===== src/rtl/mem_bus_arbiter.sv =====
// Arbitrates the CPU fetch and data ports onto one Avalon-style memory bus.
// Optional waitrequest watchdog is enabled by defining ARB_TIMEOUT_EN.
module mem_bus_arbiter #(
  parameter int unsigned MAX_DATA_BURST = 4,
  parameter int unsigned TIMEOUT_CYCLES = 255
) (
  input  logic        clk,
  input  logic        reset,
  input  logic        instr_req,
  input  logic [31:0] instr_addr,
  output logic        instr_ready,
  output logic [31:0] instr_rdata,
  input  logic        data_read,
  input  logic        data_write,
  input  logic [31:0] data_addr,
  input  logic [31:0] data_wdata,
  input  logic [3:0]  data_byteenable,
  output logic        data_ready,
  output logic [31:0] data_rdata,
  output logic [31:0] bus_address,
  output logic        bus_read,
  output logic        bus_write,
  output logic [31:0] bus_writedata,
  output logic [3:0]  bus_byteenable,
  input  logic        bus_waitrequest,
  input  logic [31:0] bus_readdata,
  output logic        bus_error
);

  typedef enum logic [1:0] {IDLE, IFETCH, DACCESS} state_e;

  localparam int unsigned          BURST_W   = $clog2(MAX_DATA_BURST + 1);
  localparam logic [BURST_W-1:0]   BURST_MAX = BURST_W'(MAX_DATA_BURST);

  state_e               state_q, state_d;
  logic [BURST_W-1:0]   burst_cnt_q, burst_cnt_d;
  logic [31:0]          addr_d, wdata_d, rsp_data;
  logic [3:0]           be_d;
  logic                 read_d, write_d;
  logic                 data_req, xfer_done, timed_out, finish;

  assign data_req  = data_read | data_write;
  // Readies are suppressed during reset so an aborted transfer never completes.
  assign xfer_done = (state_q != IDLE) && !bus_waitrequest && !reset;
  assign finish    = xfer_done | timed_out;
  assign rsp_data  = timed_out ? 32'hDEADBEEF : bus_readdata;

`ifdef ARB_TIMEOUT_EN
  localparam int unsigned        WAIT_W   = $clog2(TIMEOUT_CYCLES + 1);
  localparam logic [WAIT_W-1:0]  WAIT_MAX = WAIT_W'(TIMEOUT_CYCLES);

  logic [WAIT_W-1:0] wait_cnt_q, wait_cnt_d;
  logic              error_q;

  assign timed_out = (state_q != IDLE) && bus_waitrequest && !reset &&
                     (wait_cnt_q == WAIT_MAX);

  // Counter is held at zero while idle, so every grant starts a fresh count.
  always_comb begin
    wait_cnt_d = wait_cnt_q;
    if (state_q == IDLE)
      wait_cnt_d = '0;
    else if (bus_waitrequest && !timed_out)
      wait_cnt_d = wait_cnt_q + 1'b1;
  end

  always_ff @(posedge clk) begin
    if (reset) begin
      wait_cnt_q <= '0;
      error_q    <= 1'b0;
    end else begin
      wait_cnt_q <= wait_cnt_d;
      if (timed_out) error_q <= 1'b1;
    end
  end

  assign bus_error = error_q;
`else
  localparam int unsigned unused_timeout = TIMEOUT_CYCLES;

  assign timed_out = 1'b0;
  assign bus_error = 1'b0;
`endif

  always_comb begin
    // NOTE: every combinational output gets a default first so no path infers a latch.
    state_d     = state_q;
    burst_cnt_d = burst_cnt_q;
    addr_d      = bus_address;
    read_d      = bus_read;
    write_d     = bus_write;
    wdata_d     = bus_writedata;
    be_d        = bus_byteenable;
    instr_ready = 1'b0;
    instr_rdata = 32'h0;
    data_ready  = 1'b0;
    data_rdata  = 32'h0;

    case (state_q)
      IDLE: begin
        // Data wins unless it has already used its burst allowance over a waiting fetch.
        if (data_req && (!instr_req || burst_cnt_q < BURST_MAX)) begin
          state_d = DACCESS;
          addr_d  = data_addr;
          read_d  = data_read & ~data_write;
          write_d = data_write;
          wdata_d = data_wdata;
          be_d    = data_byteenable;
        end else if (instr_req) begin
          state_d = IFETCH;
          addr_d  = instr_addr;
          read_d  = 1'b1;
          write_d = 1'b0;
          be_d    = 4'b1111;
        end
      end

      IFETCH: begin
        if (finish) begin
          instr_ready = 1'b1;
          instr_rdata = rsp_data;
          state_d     = IDLE;
          read_d      = 1'b0;
          write_d     = 1'b0;
          burst_cnt_d = '0;
        end
      end

      DACCESS: begin
        if (finish) begin
          data_ready = 1'b1;
          data_rdata = rsp_data;
          state_d    = IDLE;
          read_d     = 1'b0;
          write_d    = 1'b0;
          if (!instr_req)
            burst_cnt_d = '0;
          else if (burst_cnt_q < BURST_MAX)
            burst_cnt_d = burst_cnt_q + 1'b1;
        end
      end

      default: state_d = IDLE;
    endcase
  end

  always_ff @(posedge clk) begin
    // NOTE: registers update with non-blocking assignments so all of them sample pre-edge values.
    if (reset) begin
      state_q        <= IDLE;
      burst_cnt_q    <= '0;
      bus_address    <= 32'h0;
      bus_read       <= 1'b0;
      bus_write      <= 1'b0;
      bus_writedata  <= 32'h0;
      bus_byteenable <= 4'b1111;
    end else begin
      state_q        <= state_d;
      burst_cnt_q    <= burst_cnt_d;
      bus_address    <= addr_d;
      bus_read       <= read_d;
      bus_write      <= write_d;
      bus_writedata  <= wdata_d;
      bus_byteenable <= be_d;
    end
  end

endmodule


===== config.mk =====
export PLATFORM = asap7
export DESIGN_NAME = mem_bus_arbiter
export DESIGN_NICKNAME = d
export VERILOG_FILES = /design/src/rtl/mem_bus_arbiter.sv
export SDC_FILE = /design/constraint.sdc
export NUM_CORES = 1
export LEC_CHECK = 0
export ABC_AREA = 1
export BUFFER_PORTS_ARGS = -buffer_cell BUFx3_ASAP7_75t_R
export CAP_MARGIN = 5
export CORE_UTILIZATION = 50
export CORNER = WC
export DETAILED_ROUTE_END_ITERATION = 7
export GPL_TIMING_DRIVEN = 0
export HOLD_SLACK_MARGIN = 6.0
export PLACE_DENSITY = 0.87
export SLEW_MARGIN = 10
export SYNTH_ARGS = -nofsm -noshare
export SYNTH_HDL_FRONTEND = slang
export SYNTH_SLANG_ARGS = --single-unit

===== constraint.sdc =====
# times in ps, capacitances in fF
create_clock -name clk -period 770 [get_ports clk]
set_input_delay 38.5 -clock clk [delete_from_list [all_inputs] [get_ports clk]]
set_output_delay 38.5 -clock clk [all_outputs]
set_load 2 [all_outputs]

# Yosys cells after proc, flatten, opt, wreduce, memory -nomap -nowiden

Cells that the tools add are included.

Memory bits (writable): 0
Logic and storage cells: 63
Memories kept: 0
Latch bits: 0
Input port bits: 138
Bits in registers: 75
Output and inout bits: 137
Memory bits (read-only): 0

Muxes and demuxes: 26
Multiply operators: 0
Bitwise operators: 3
Equality and inequality tests: 7
$add $sub $neg: 1
Div/mod/pow operators: 0
Shifts and indexed selects: 0
Reduce and logical (&&, ||, !) cells: 18
$lt $le $gt $ge: 1

Operators by type and width:

| kind                                                                    | number |
|---|---|
| 32-bit two-way mux                                                      | 5 |
| 3-bit two-way mux                                                       | 4 |
| 1-bit two-way mux                                                       | 8 |
| 4-bit two-way mux                                                       | 2 |
| 2-bit nonzero test                                                      | 4 |
| 2-bit two-way mux                                                       | 3 |
| 3-bit inequality test, second input constant                            | 2 |
| 3-bit case mux with 2 select lines                                      | 1 |
| 2-bit AND reduction                                                     | 3 |
| 2-bit inequality test, second input constant                            | 2 |
| 1-bit case mux with 2 select lines                                      | 2 |
| 2-bit case mux with 2 select lines                                      | 1 |
| 4-bit AND reduction                                                     | 1 |
| 3-bit by 1-bit adder with 3-bit output, second input constant           | 1 |
| 1-bit logical AND                                                       | 3 |
| 1-bit logical NOT                                                       | 3 |
| 3-bit < comparator, second input constant                               | 1 |
| 3-bit AND reduction                                                     | 1 |
| 2-bit by 1-bit == test with 1-bit output, second input constant         | 1 |
| 2-bit == test, second input constant                                    | 1 |
| 2-bit logical NOT                                                       | 1 |
| 2-bit by 1-bit inequality test with 1-bit output, second input constant | 1 |
| 2-bit OR reduction                                                      | 1 |
| 1-bit bitwise AND                                                       | 1 |
| other kinds (3)                                                         | 3 |

# Longest topological paths before layout

Gate-level depths: netlist of the first run.

Depth after elaboration: 5
Mapped depth: 8
Gate-level depth less buffers: 6

# Least setup slack after synthesis of the first run

Ideal clock, no wire load.

Kind: register to output
Start point: reg state_q[0]
End point: out data_rdata[10]
Cell stages (with the launch flop): 6
Setup slack: 410.8 ps
Data required time: 731.5 ps
Arrival: 320.7 ps
Path buffers: 1
Cells stage by stage: DFFHQNx1 -> INVx1 -> NOR2x1 -> NAND2x1 -> BUFx3 -> NOR2x1

Word-level cells in the longest chain between the ends: 5
Elaborated cells on any way between the ends: 6
Classes of those cells: eq/ne: 1; mux: 2; reduce/logical: 3

RTL lines:

| what                           | line | text |
|---|---|---|
| start, declared                | 35   | `state_e state_q, state_d;` |
| start signal, assigned         | 158  | `state_q <= state_d;` |
| 2-bit nonzero test             | 44   | `assign xfer_done = (state_q != IDLE) && !bus_waitrequest && !reset;` |
| 1-bit logical AND (2 in a row) | 44   |  |
| 32-bit two-way mux             | 130  | `if (finish) begin` |
| 32-bit two-way mux *           | 99   | `case (state_q)` |
| end, declared                  | 19   | `output logic [31:0] data_rdata,` |

Mark *: on every way between the ends. The rest lies on a longest branch, timed or not.

# Final worst setup path of the first run

Start point: reg state_q[0]
End point: out data_rdata[21]

The elaborated chain is that of the path after synthesis.

==> flow_summary.ini, run 1 <==
[worst_hold_path]
holdCritStartpoint = data_addr[17]
hold_end = bus_address[17]$_SDFFE_PP0P_
hp-class = in2reg
hold_path_cells = 4

[clock_network]
hold_buffers = 189
worst_skew_pair.late_latency_ps = 94
clock_sink_count = 75
cts_tree = done
post_cts.resized_instances = 0
clock_path_buffers = 2
clk_pin_slew_worst_paths_ps = 37
cts_post_setup_buffers_inserted = 0
cts_inserted_buffers = 9
clock_root_buffer = BUFx4_ASAP7_75t_R
h-tree-depth = 3

[routing]
route.detailed.wl_per_inst_um = 2.02
detail-route-antenna-nets = 0
wirelength_um = 2320
first_iter_violations = 100
viasPerCell = 6.06
drc_errors = 0
route.vias.total = 6935
first_pass_iters = 4

[cells_and_area]
layout.cells.most_common_list = 291 x BUFx3_ASAP7_75t_R, 216 x BUFx2_ASAP7_75t_R, 112 x INVx1_ASAP7_75t_R
synthToLayoutAreaGrowth_pct = 66.4
diodes = 0
net_count_of_the_finished_layout = 1196
fin_area_sq_um = 109
post_route_cells_drive_above_1_share_pct = 53.7
mostFrequentLayoutCell = BUFx3_ASAP7_75t_R
fillers = 448

[synth]
synthesis.area_sq_um = 65.2
postSynth.asyncResetShare_pct = 0
synthesized_area_fraction_occupied_by_and_or_nand_nor_cells_pct = 26.9
ys.flop_type = DFFHQNx1_ASAP7_75t_R
yosysUniqueCellTypes = 22
yosys.area_share.adder_pct = 0
synth.avg_cell_area_sq_um = 0.114
synth.yosys.warnings = 1
yosys_register_bits = 75
synth_comb_area_leader = simple AND/OR/NAND/NOR gates
synth_xor_area_share_pct = 0.246
synth-compound-area-share_pct = 26.6
syn_inst = 571
seq_area_frac_synth_pct = 33.5
syn-num-nets = 709

[sta]
post-route-min-period_ps = 520
grt_setup_unrepaired = no
clock-skew-final_ps = 5.93
worst_slew_margin_rel_pct = 62.4
timing_max_transition_violations_final = 0
max_clock_freq_ghz = 1.92
setup_slack_ps = 250
timing_hold_violations_final = 0
finalSetupViolations = 0
worst-slew-pin-transition_ps = 120
fin_tns_setup_ps = 0
period_share_pct = 67.5

[worst_setup_path]
reg2reg_depth = 7
critical_path_required_ps = 732
reg2reg_from = state_q[0]$_SDFFE_PP0P_
worst_setup_path_type = reg2out
worstReg2RegEnd = bus_address[8]$_SDFFE_PP0P_
worstSetupStartpointType = register
cp.arrival_ps = 481
critical_path.max_fanout = 10
reg2reg_setup_slack_ps = 353
crit_path_end_kind = output pin

[global_route]
global_route_hottest_layer = M3
globalRouteTotalUtil_pct = 15.1
first_global_vias = 6842
grt.m4_usage_pct = 7.21
grt_max_degree = 14
gr-usage-m3_pct = 31.2
gr-total-overflow = 0
use_m2_pct = 28.7
grt_pass1_wl_um = 3440

[floorplanning]
rows = 41
pin_count = 275
die_height_um = 13.4
floorplan.core_area_sq_um = 126
fp.dieW_um = 13.4
floorplan_die_area_sq_um = 180
start_util_pct = 51.9

[place]
dpl.hpwl_um = 1460
detailedPlace.worstSlack_ps = 362
place.port_buffers = 272
finalWeightedCongestion = 0.605
post_dp_cell_area_sq_um = 91.4

[power]
p_leak_nw = 1480
p_total_uw = 299
power_density_nw_per_um2 = 2750
vdd_drop_max_uv = 1440

[run_status]
outcome = completed

[flow_run]
max_cap_viol_count = 0
==> sequential cells by signal, summed over array words and instances, names as in the netlist <==
register and cells:
bus_read 1, burst_cnt_q 3, bus_writedata 32, bus_write 1, state_q 2, bus_address 32
bus_byteenable 4
==> metal layers <==
layer,vias to the layer above,routed length (um),share of wire [%]
M4,156,323,14
M6,0,0,0
M5,0,155,6.7
M7,-,0,0
M1,2692,-,-
M3,621,1140,49
M2,3466,696,30
==> logic make-up (layout without fill, tap and decap cells) <==
| logic type | after synthesis | after routing |
|---|---|---|
| and+or+nand+nor | 194 | 194 |
| buffers and inverters | 151 | 643 |
| AOI/OAI and AO/OA | 149 | 149 |
| DFF | 75 | 75 |
| other | 1 | 1 |
| xor gates and xnor gates | 1 | 1 |
==> synth_stat cells, types with 2 or more instances <==
| master | n | area (sq um) |
|---|---|---|
| NOR2x1_ASAP7_75t_R | 109 | 9.54 |
| DFFHQNx1_ASAP7_75t_R | 75 | 21.9 |
| BUFx6f_ASAP7_75t_R | 2 | 0.292 |
| AND2x2_ASAP7_75t_R | 33 | 2.89 |
| BUFx3_ASAP7_75t_R | 19 | 1.66 |
| BUFx4f_ASAP7_75t_R | 2 | 0.233 |
| OAI21x1_ASAP7_75t_R | 74 | 8.63 |
| NAND2x1_ASAP7_75t_R | 41 | 3.59 |
| INVx2_ASAP7_75t_R | 4 | 0.233 |
| NOR2x2_ASAP7_75t_R | 4 | 0.583 |
| BUFx2_ASAP7_75t_R | 11 | 0.802 |
| INVx1_ASAP7_75t_R | 112 | 4.90 |
| AOI21x1_ASAP7_75t_R | 73 | 8.51 |
| NAND3x1_ASAP7_75t_R | 4 | 0.642 |
==> through the flow <==
stage / hold WS (ps) / std cells / util (%)
2_1_floorplan: 48.5 / 571 / -
3_3_place_gp: 68.4 / 925 / 72.8
3_5_place_dp: 68.4 / 925 / 72.8
4_1_cts: -3.69 / 1130 / 85.6
5_1_grt: 9.56 / 1145 / 86.4
6_report: 14.1 / 1145 / 86.4
==> final cells by class <==
cell class	count	area (sq um)	area share, %
clock buffers	13	1.75	1.61
tie cells	1	0.0437	0.0403
repair buffers	476	38.7	35.6
flip-flops and latches	75	21.9	20.2
clock inverters	3	0.496	0.457
plain buffers	35	3.11	2.86
inverters	116	5.13	4.73
multi-input cells	344	35.1	32.3
well taps	82	2.39	2.20
==> critical path, cell delays in order (launching register included) <==
cell	delay [ps]
DFFHQNx1_ASAP7_75t_R	113
INVx1_ASAP7_75t_R	37
NOR2x1_ASAP7_75t_R	37
NAND2x1_ASAP7_75t_R	65
BUFx3_ASAP7_75t_R	69
NOR2x1_ASAP7_75t_R	27
BUFx3_ASAP7_75t_R	35
==> worst max-delay path by stage <==
stage | from | end | slack [ps]
3_5_place_dp | state_q[0]$_SDFFE_PP0P_ | data_rdata[8] | 362
4_1_cts | state_q[0]$_SDFFE_PP0P_ | data_rdata[8] | 250
6_report | state_q[0]$_SDFFE_PP0P_ | data_rdata[21] | 250
3_3_place_gp | state_q[0]$_SDFFE_PP0P_ | data_rdata[9] | 367
2_1_floorplan | state_q[0]$_SDFFE_PP0P_ | data_rdata[10] | 411
5_1_grt | state_q[0]$_SDFFE_PP0P_ | data_rdata[21] | 227
==> power breakdown <==
| part | leakage [nW] | switching, mW | total (mW) | internal, mW |
|---|---|---|---|---|
| sequential | 215 | 0.00441 | 0.109 | 0.104 |
| clock | 36.5 | 0.0341 | 0.0697 | 0.0356 |
| combinational | 1230 | 0.0605 | 0.120 | 0.0582 |
Power figures use the tool's default switching activity.
==> run 2: changes to the inputs <==
--- a/config.mk
+++ b/config.mk
@@ -8,12 +8,12 @@
 export ABC_AREA = 1
 export BUFFER_PORTS_ARGS = -buffer_cell BUFx3_ASAP7_75t_R
 export CAP_MARGIN = 5
-export CORE_UTILIZATION = 50
+export CORE_UTILIZATION = 43
 export CORNER = WC
 export DETAILED_ROUTE_END_ITERATION = 7
 export GPL_TIMING_DRIVEN = 0
 export HOLD_SLACK_MARGIN = 6.0
-export PLACE_DENSITY = 0.87
+export PLACE_DENSITY = 0.79
 export SLEW_MARGIN = 10
 export SYNTH_ARGS = -nofsm -noshare
 export SYNTH_HDL_FRONTEND = slang
==> constraint.sdc (replaced) <==
# times in ps, capacitances in fF
create_clock -name clk -period 470 [get_ports clk]
set_input_delay 23.5 -clock clk [delete_from_list [all_inputs] [get_ports clk]]
set_output_delay 23.5 -clock clk [all_outputs]
set_load 2 [all_outputs]
==> run 2 against run 1 <==
Against the previous run:
- clock power rose by 54%
- sequential share of layout area fell by 0.42 points
- largest cell class unchanged
- flip-flop and latch count did not move
- highest routed layer unchanged
- worst hold slack got worse by 3.4 ps
- register-to-register slack got worse by 330 ps
- die area rose by 14%
- total power rose by 62%
==> flow_summary.ini, run 2 (synthesized netlist as in run 1, its figures left out) <==
[run_status]
outcome = completed

[sta]
finalSetupViolations = 0
timing_max_transition_violations_final = 0
whs_ps = 10.7
fin_tns_setup_ps = 0
post-route-min-period_ps = 445
timing_hold_violations_final = 0
period_share_pct = 94.6
worst-slew-pin-transition_ps = 112
grt_setup_unrepaired = no
clock-skew-final_ps = 5.09
max_clock_freq_ghz = 2.25
worst_slew_margin_rel_pct = 65.1

[cells_and_area]
sequential_cell_area_sq_um = 21.9
fillers = 642
diodes = 0
net_count_of_the_finished_layout = 1224
multiInputGateArea_sq_um = 35.2
post_route_cells_drive_above_1_share_pct = 55.0
mostFrequentLayoutCell = BUFx3_ASAP7_75t_R
layout.cells.most_common_list = 289 x BUFx3_ASAP7_75t_R, 241 x BUFx2_ASAP7_75t_R, 112 x INVx1_ASAP7_75t_R
synthToLayoutAreaGrowth_pct = 70.0
layout_top_registers = bus_address: 32 flops, bus_writedata: 32 flops, bus_byteenable: 4 flops

[global_route]
first_global_vias = 6790
grt_max_degree = 14
gr-total-overflow = 0
grt_pass1_wl_um = 3180
globalRouteTotalUtil_pct = 11.8

[routing]
detail-route-antenna-nets = 0
viasPerCell = 5.73
first_iter_violations = 123
wl_m4_um = 205
wirelength_um = 2100
m3RoutedLength_um = 1060
route.vias.total = 6766
drc_errors = 0
route.detailed.wl_per_inst_um = 1.78
first_pass_iters = 4
m2_length_um = 662

[clock_network]
cts_tree = done
clock_root_buffer = BUFx4_ASAP7_75t_R
clock_path_buffers = 2
clk_pin_slew_worst_paths_ps = 41
cts_inserted_buffers = 9
clock_sink_count = 75
worst_skew_pair.late_latency_ps = 92
h-tree-depth = 3

[floorplanning]
die_height_um = 14.3
rows = 45
start_util_pct = 43.8
floorplan_die_area_sq_um = 205
pin_count = 275
floorplan.core_area_sq_um = 149
fp.dieW_um = 14.3

[power]
p_total_uw = 483
p_leak_nw = 1510
power_density_nw_per_um2 = 4360
vdd_drop_max_uv = 1640

[worst_setup_path]
reg2reg_setup_slack_ps = 25
reg2reg_from = state_q[0]$_SDFFE_PP0P_
critical-path-slowest-cell = DFFHQNx1_ASAP7_75t_R
critical_path.max_fanout = 10
reg2reg_depth = 10
crit_path_end_kind = output pin
worstReg2RegEnd = bus_address[31]$_SDFFE_PP0P_
cp.arrival_ps = 421
worst_path_largest_cell_delay_ps = 87
worst_setup_path_type = reg2out
cp_cell_instances = INVx1 > NOR2x1 > NAND2x2 > BUFx4f > NOR2x1 > BUFx3
crit_top_cell = NOR2x1_ASAP7_75t_R
worstSetupStartpointType = register
critical_path_required_ps = 447

[worst_hold_path]
holdCritStartpoint = data_addr[28]
hold_path_cells = 5
hold_end = bus_address[28]$_SDFFE_PP0P_
hp-class = in2reg

[place]
finalWeightedCongestion = 0.577
place.port_buffers = 272
dpl.hpwl_um = 1420

[flow_run]
max_cap_viol_count = 0
-- run 2: cell types whose count changed in the layout (fill, tap and decap cells not counted), moves of 2 or more --
cell | before | now
NAND2x2_ASAP7_75t_R | 1 | 3
BUFx2_ASAP7_75t_R | 216 | 241
NAND2x1_ASAP7_75t_R | 41 | 39
BUFx4f_ASAP7_75t_R | 3 | 7
BUFx3_ASAP7_75t_R | 291 | 289
-- run 2: layout make-up --
class                      instances  share of cell area, %
clock inverter                     4                  0.513
multi-input combinational        344                   31.7
buffer                            35                   2.91
tap                               90                   2.37
clock buffer                      11                   1.33
sequential                        75                   19.7
timing repair buffer             504                   36.8
inverter                         116                   4.63
tie                                1                 0.0395
-- run 2: worst max-delay path by stage --
stage,startpoint,to,slack (ps),depth (start not counted)
4_1_cts,state_q[1]$_SDFFE_PP0P_,instr_rdata[17],20,6
6_report,state_q[1]$_SDFFE_PP0P_,instr_rdata[17],25,6
3_5_place_dp,state_q[1]$_SDFFE_PP0P_,instr_rdata[17],73,6
2_1_floorplan,state_q[0]$_SDFFE_PP0P_,bus_writedata[17]$_SDFFE_PP0P_,121,7
3_3_place_gp,state_q[0]$_SDFFE_PP0P_,data_rdata[16],79,6
5_1_grt,state_q[1]$_SDFFE_PP0P_,instr_rdata[7],1,6
-- run 2: critical path: cells and delay by family (launching register included) --
family / cells / cell delay, ps
buffers and inverters: 3 / 129
DFF: 1 / 87
and+or+nand+nor: 3 / 110
-- run 2: stage by stage --
step                      cells  utilization, %  setup slack [ps]  instance area [sq um]
after floorplan             571               -               121                   65.2
after global placement      933            61.5              79.2                   91.6
after detailed placement    933            61.5              73.2                   91.6
after CTS                  1144            72.6              19.7                    108
after global routing       1180            74.4              1.06                    111
final                      1180            74.4              25.3                    111
-- run 2: repair_timing --
item / 4_1_cts / 5_1_grt
hold buffers: 193 / 36
setup buffers: 3 / 0
pin swaps: 0 / 0
gates resized for setup: 5 / 1
endpoints found under the setup margin: 60 / 1
hold endpoints to repair: 74 / 36
-- run 2: power by group --
part	switching, mW	total, mW	internal [mW]	leakage, nW
combinational	0.0976	0.198	0.0991	1260
clock	0.0570	0.107	0.0505	32.4
sequential	0.00635	0.178	0.171	215
-- run 2: metal layers --
layer  vias to the layer above  share of wire (%)  global-route usage (%)
M2                        3383                 32                    21.4
M1                        2747                  -                       -
M7                           -                  0                       0
M5                           0                8.0                    6.16
M4                         182                9.8                    5.32
M3                         454                 51                    24.8
M6                           0                  0                       0
==> run 3: changes to the inputs <==
--- a/config.mk
+++ b/config.mk
@@ -5,10 +5,11 @@
 export SDC_FILE = /design/constraint.sdc
 export NUM_CORES = 1
 export LEC_CHECK = 0
-export ABC_AREA = 1
-export BUFFER_PORTS_ARGS = -buffer_cell BUFx3_ASAP7_75t_R
+export ABC_AREA = 0
+export BUFFER_PORTS_ARGS = -buffer_cell BUFx2_ASAP7_75t_R
 export CAP_MARGIN = 5
-export CORE_UTILIZATION = 43
+export CORE_MARGIN = 3
+export CORE_UTILIZATION = 42
 export CORNER = WC
 export DETAILED_ROUTE_END_ITERATION = 7
 export GPL_TIMING_DRIVEN = 0
==> run 3 against run 2 <==
Against the previous run:
- first-iteration DRC count fell by 24%
- area after synthesis fell by 7.0%
- fmax fell by 1.5%
- global-route usage fell by 3.2 points
- count of clock-buffer cells in the layout fell by 1
- synthesized cell count fell by 7.4%
- design area fell by 16%
- final cell count fell by 14%
- clock power fell by 8%
- routed wire length rose by 13%
- flip-flop and latch count did not move
- total power fell by 5.3%
==> flow_summary.ini, run 3 <==
[worst_hold_path]
hp-class = in2reg
hold_end = bus_write$_SDFFE_PP0P_
hold_path_cells = 4
holdCritStartpoint = data_write

[clock_network]
clk_pin_slew_worst_paths_ps = 38
clock_root_buffer = BUFx4_ASAP7_75t_R
clock_sink_count = 75
cts_inserted_buffers = 9
worst_skew_pair.late_latency_ps = 94
cts_tree = done
h-tree-depth = 3
clock_path_buffers = 2

[global_route]
first_global_vias = 6080
globalRouteTotalUtil_pct = 8.66
grt_max_degree = 15
grt_pass1_wl_um = 3480
gr-total-overflow = 0

[synth]
syn-num-nets = 667
synth.yosys.warnings = 1
yosysUniqueCellTypes = 24
syn_inst = 529
post-synth-top-count-cell = AND2x2_ASAP7_75t_R
synth-compound-area-share_pct = 25.9
seq_area_frac_synth_pct = 36.1
synth_top_area_share_pct = 36.1
synth.avg_cell_area_sq_um = 0.115
postSynth.asyncResetShare_pct = 0
ys.flop_type = DFFHQNx1_ASAP7_75t_R
netlist_top_cells_area = DFFHQNx1_ASAP7_75t_R 36%, AND2x2_ASAP7_75t_R 15%, OA21x2_ASAP7_75t_R 11%
synthesis.area_sq_um = 60.6
synthesized_area_fraction_occupied_by_and_or_nand_nor_cells_pct = 22.3
netlist.top_cell.by_area = DFFHQNx1_ASAP7_75t_R
synth_comb_area_leader = compound AO/OA/AOI/OAI gates
yosys_register_bits = 75
netlist_top_cells_count = 101 x AND2x2_ASAP7_75t_R, 76 x INVx1_ASAP7_75t_R, 75 x DFFHQNx1_ASAP7_75t_R, 68 x OA21x2_ASAP7_75t_R, 52 x BUFx2_ASAP7_75t_R
synth_xor_area_share_pct = 0
yosys.area_share.adder_pct = 0

[floorplanning]
pin_count = 275
floorplan_die_area_sq_um = 324
fp.dieW_um = 18.0
start_util_pct = 43.5
floorplan.core_area_sq_um = 139
rows = 43
die_height_um = 18.0

[cells_and_area]
net_count_of_the_finished_layout = 1060
layout.cells.most_common_list = 428 x BUFx2_ASAP7_75t_R, 101 x AND2x2_ASAP7_75t_R, 76 x INVx1_ASAP7_75t_R
synthToLayoutAreaGrowth_pct = 53.4
diodes = 0
post_route_cells_drive_above_1_share_pct = 73.4
fillers = 687
layout_top_registers = bus_address: 32 flops, bus_writedata: 32 flops, bus_byteenable: 4 flops
mostFrequentLayoutCell = BUFx2_ASAP7_75t_R

[sta]
fin_tns_setup_ps = 0
period_share_pct = 96.0
finalSetupViolations = 0
post-route-min-period_ps = 451
grt_setup_unrepaired = yes
clock-skew-final_ps = 5.81
worst-slew-pin-transition_ps = 68.1
whs_ps = 12.9
max_clock_freq_ghz = 2.22
timing_max_transition_violations_final = 0
timing_hold_violations_final = 0
worst_slew_margin_rel_pct = 78.7

[routing]
first_iter_violations = 93
first_pass_iters = 4
route.detailed.wl_per_inst_um = 2.35
drc_errors = 0
detail-route-antenna-nets = 0
wirelength_um = 2380
viasPerCell = 6.05
route.vias.total = 6126

[worst_setup_path]
worstSetupStartpointType = register
critical_path_required_ps = 447
worst_setup_path_type = reg2out
cp.arrival_ps = 428
reg2reg_setup_slack_ps = 26
reg2reg_from = state_q[0]$_SDFFE_PP0P_
reg2reg_depth = 9
crit_path_end_kind = output pin
worstReg2RegEnd = bus_address[22]$_SDFFE_PP0P_
critical_path.max_fanout = 10

[place]
finalWeightedCongestion = 0.566
place.port_buffers = 273
dpl.hpwl_um = 1930

[power]
vdd_drop_max_uv = 1900
p_total_uw = 457
power_density_nw_per_um2 = 4920
p_leak_nw = 1330

[run_status]
outcome = completed

[flow_run]
max_cap_viol_count = 0
run 3: cell types whose count changed in the layout (fill, tap and decap cells not counted), moves of 36 or more:
| cell | delta |
|---|---|
| BUFx2_ASAP7_75t_R | +187 |
| OA211x2_ASAP7_75t_R | +36 |
| INVx1_ASAP7_75t_R | -36 |
| OA21x2_ASAP7_75t_R | +67 |
| AOI21x1_ASAP7_75t_R | -73 |
| BUFx3_ASAP7_75t_R | -271 |
| NOR2x1_ASAP7_75t_R | -106 |
| AND2x2_ASAP7_75t_R | +68 |
| OAI21x1_ASAP7_75t_R | -73 |
run 3: cell type report:
cell class                 count  area (sq um)  share of cell area [%]
tie                            1        0.0437                  0.0471
inverter                      77          3.38                    3.64
buffer                        73          6.15                    6.62
clock inverter                 6         0.787                   0.847
tap                           86          2.51                    2.70
multi-input combinational    303          29.2                    31.5
timing repair buffer         382          27.8                    30.0
sequential                    75          21.9                    23.5
clock buffer                  10          1.12                    1.21
run 3: critical path, stage by stage, from the launching register on:
cell and delay [ps]:
DFFHQNx1_ASAP7_75t_R 88, BUFx2_ASAP7_75t_R 43, AND3x1_ASAP7_75t_R 40, BUFx2_ASAP7_75t_R 46, BUFx3_ASAP7_75t_R 47, AND2x2_ASAP7_75t_R 35
BUFx2_ASAP7_75t_R 32
run 3: worst max-delay path by stage:
stage / startpoint / end / slack (ps) / depth (start not counted)
final: state_q[1]$_SDFFE_PP0P_ / instr_rdata[29] / 19 / 6
after global placement: state_q[0]$_SDFFE_PP0P_ / instr_rdata[16] / 87 / 6
after floorplan: state_q[0]$_SDFFE_PP0P_ / bus_address[23]$_SDFFE_PP0P_ / 121 / 6
after detailed placement: state_q[0]$_SDFFE_PP0P_ / instr_rdata[16] / 83 / 6
after CTS: state_q[1]$_SDFFE_PP0P_ / instr_rdata[16] / 5 / 6
after global routing: state_q[1]$_SDFFE_PP0P_ / instr_rdata[16] / -2 / 6
run 3: per-layer routing:
layer / track usage [%] / wire length (um) / up-vias
M5: 5.63 / 276 / 0
M2: 14.7 / 721 / 3028
M7: 0 / 0 / -
M6: 0 / 0 / 0
M4: 8.19 / 455 / 180
M3: 14.8 / 923 / 480
M1: - / - / 2438
run 3: report_power, final:
| part | leakage [nW] | switching [mW] | total (mW) | internal, mW |
|---|---|---|---|---|
| Sequential | 215 | 0.00826 | 0.182 | 0.174 |
| Clock | 28.5 | 0.0587 | 0.0989 | 0.0402 |
| Combinational | 1080 | 0.0766 | 0.176 | 0.0984 |
run 3: per-stage QoR:
| stage | utilization [%] | cell area, sq um | std cells | worst slack (ps) |
|---|---|---|---|---|
| 6_report | 66.8 | 93.0 | 1013 | 18.7 |
| 5_1_grt | 66.8 | 93.0 | 1013 | -1.86 |
| 4_1_cts | 66.7 | 92.9 | 1013 | 4.73 |
| 3_5_place_dp | 59.6 | 83.0 | 888 | 83.5 |
| 3_3_place_gp | 59.6 | 83.0 | 888 | 87.0 |
| 2_1_floorplan | - | 60.6 | 529 | 121 |
run 3: cells by family (layout without fill, tap and decap cells):
kind of cell / Yosys count / count (layout)
AND/OR/NAND/NOR: 153 / 153
flip-flops: 75 / 75
AO/OA/AOI/OAI: 150 / 150
buffers and inverters: 150 / 548
other: 1 / 1
run 3: what timing repair did:
action	4_1_cts	5_1_grt
setup buffers	3	0
setup endpoints to repair	59	58
gates resized for setup	0	6
hold buffers	106	0
endpoints found under the hold margin	71	0
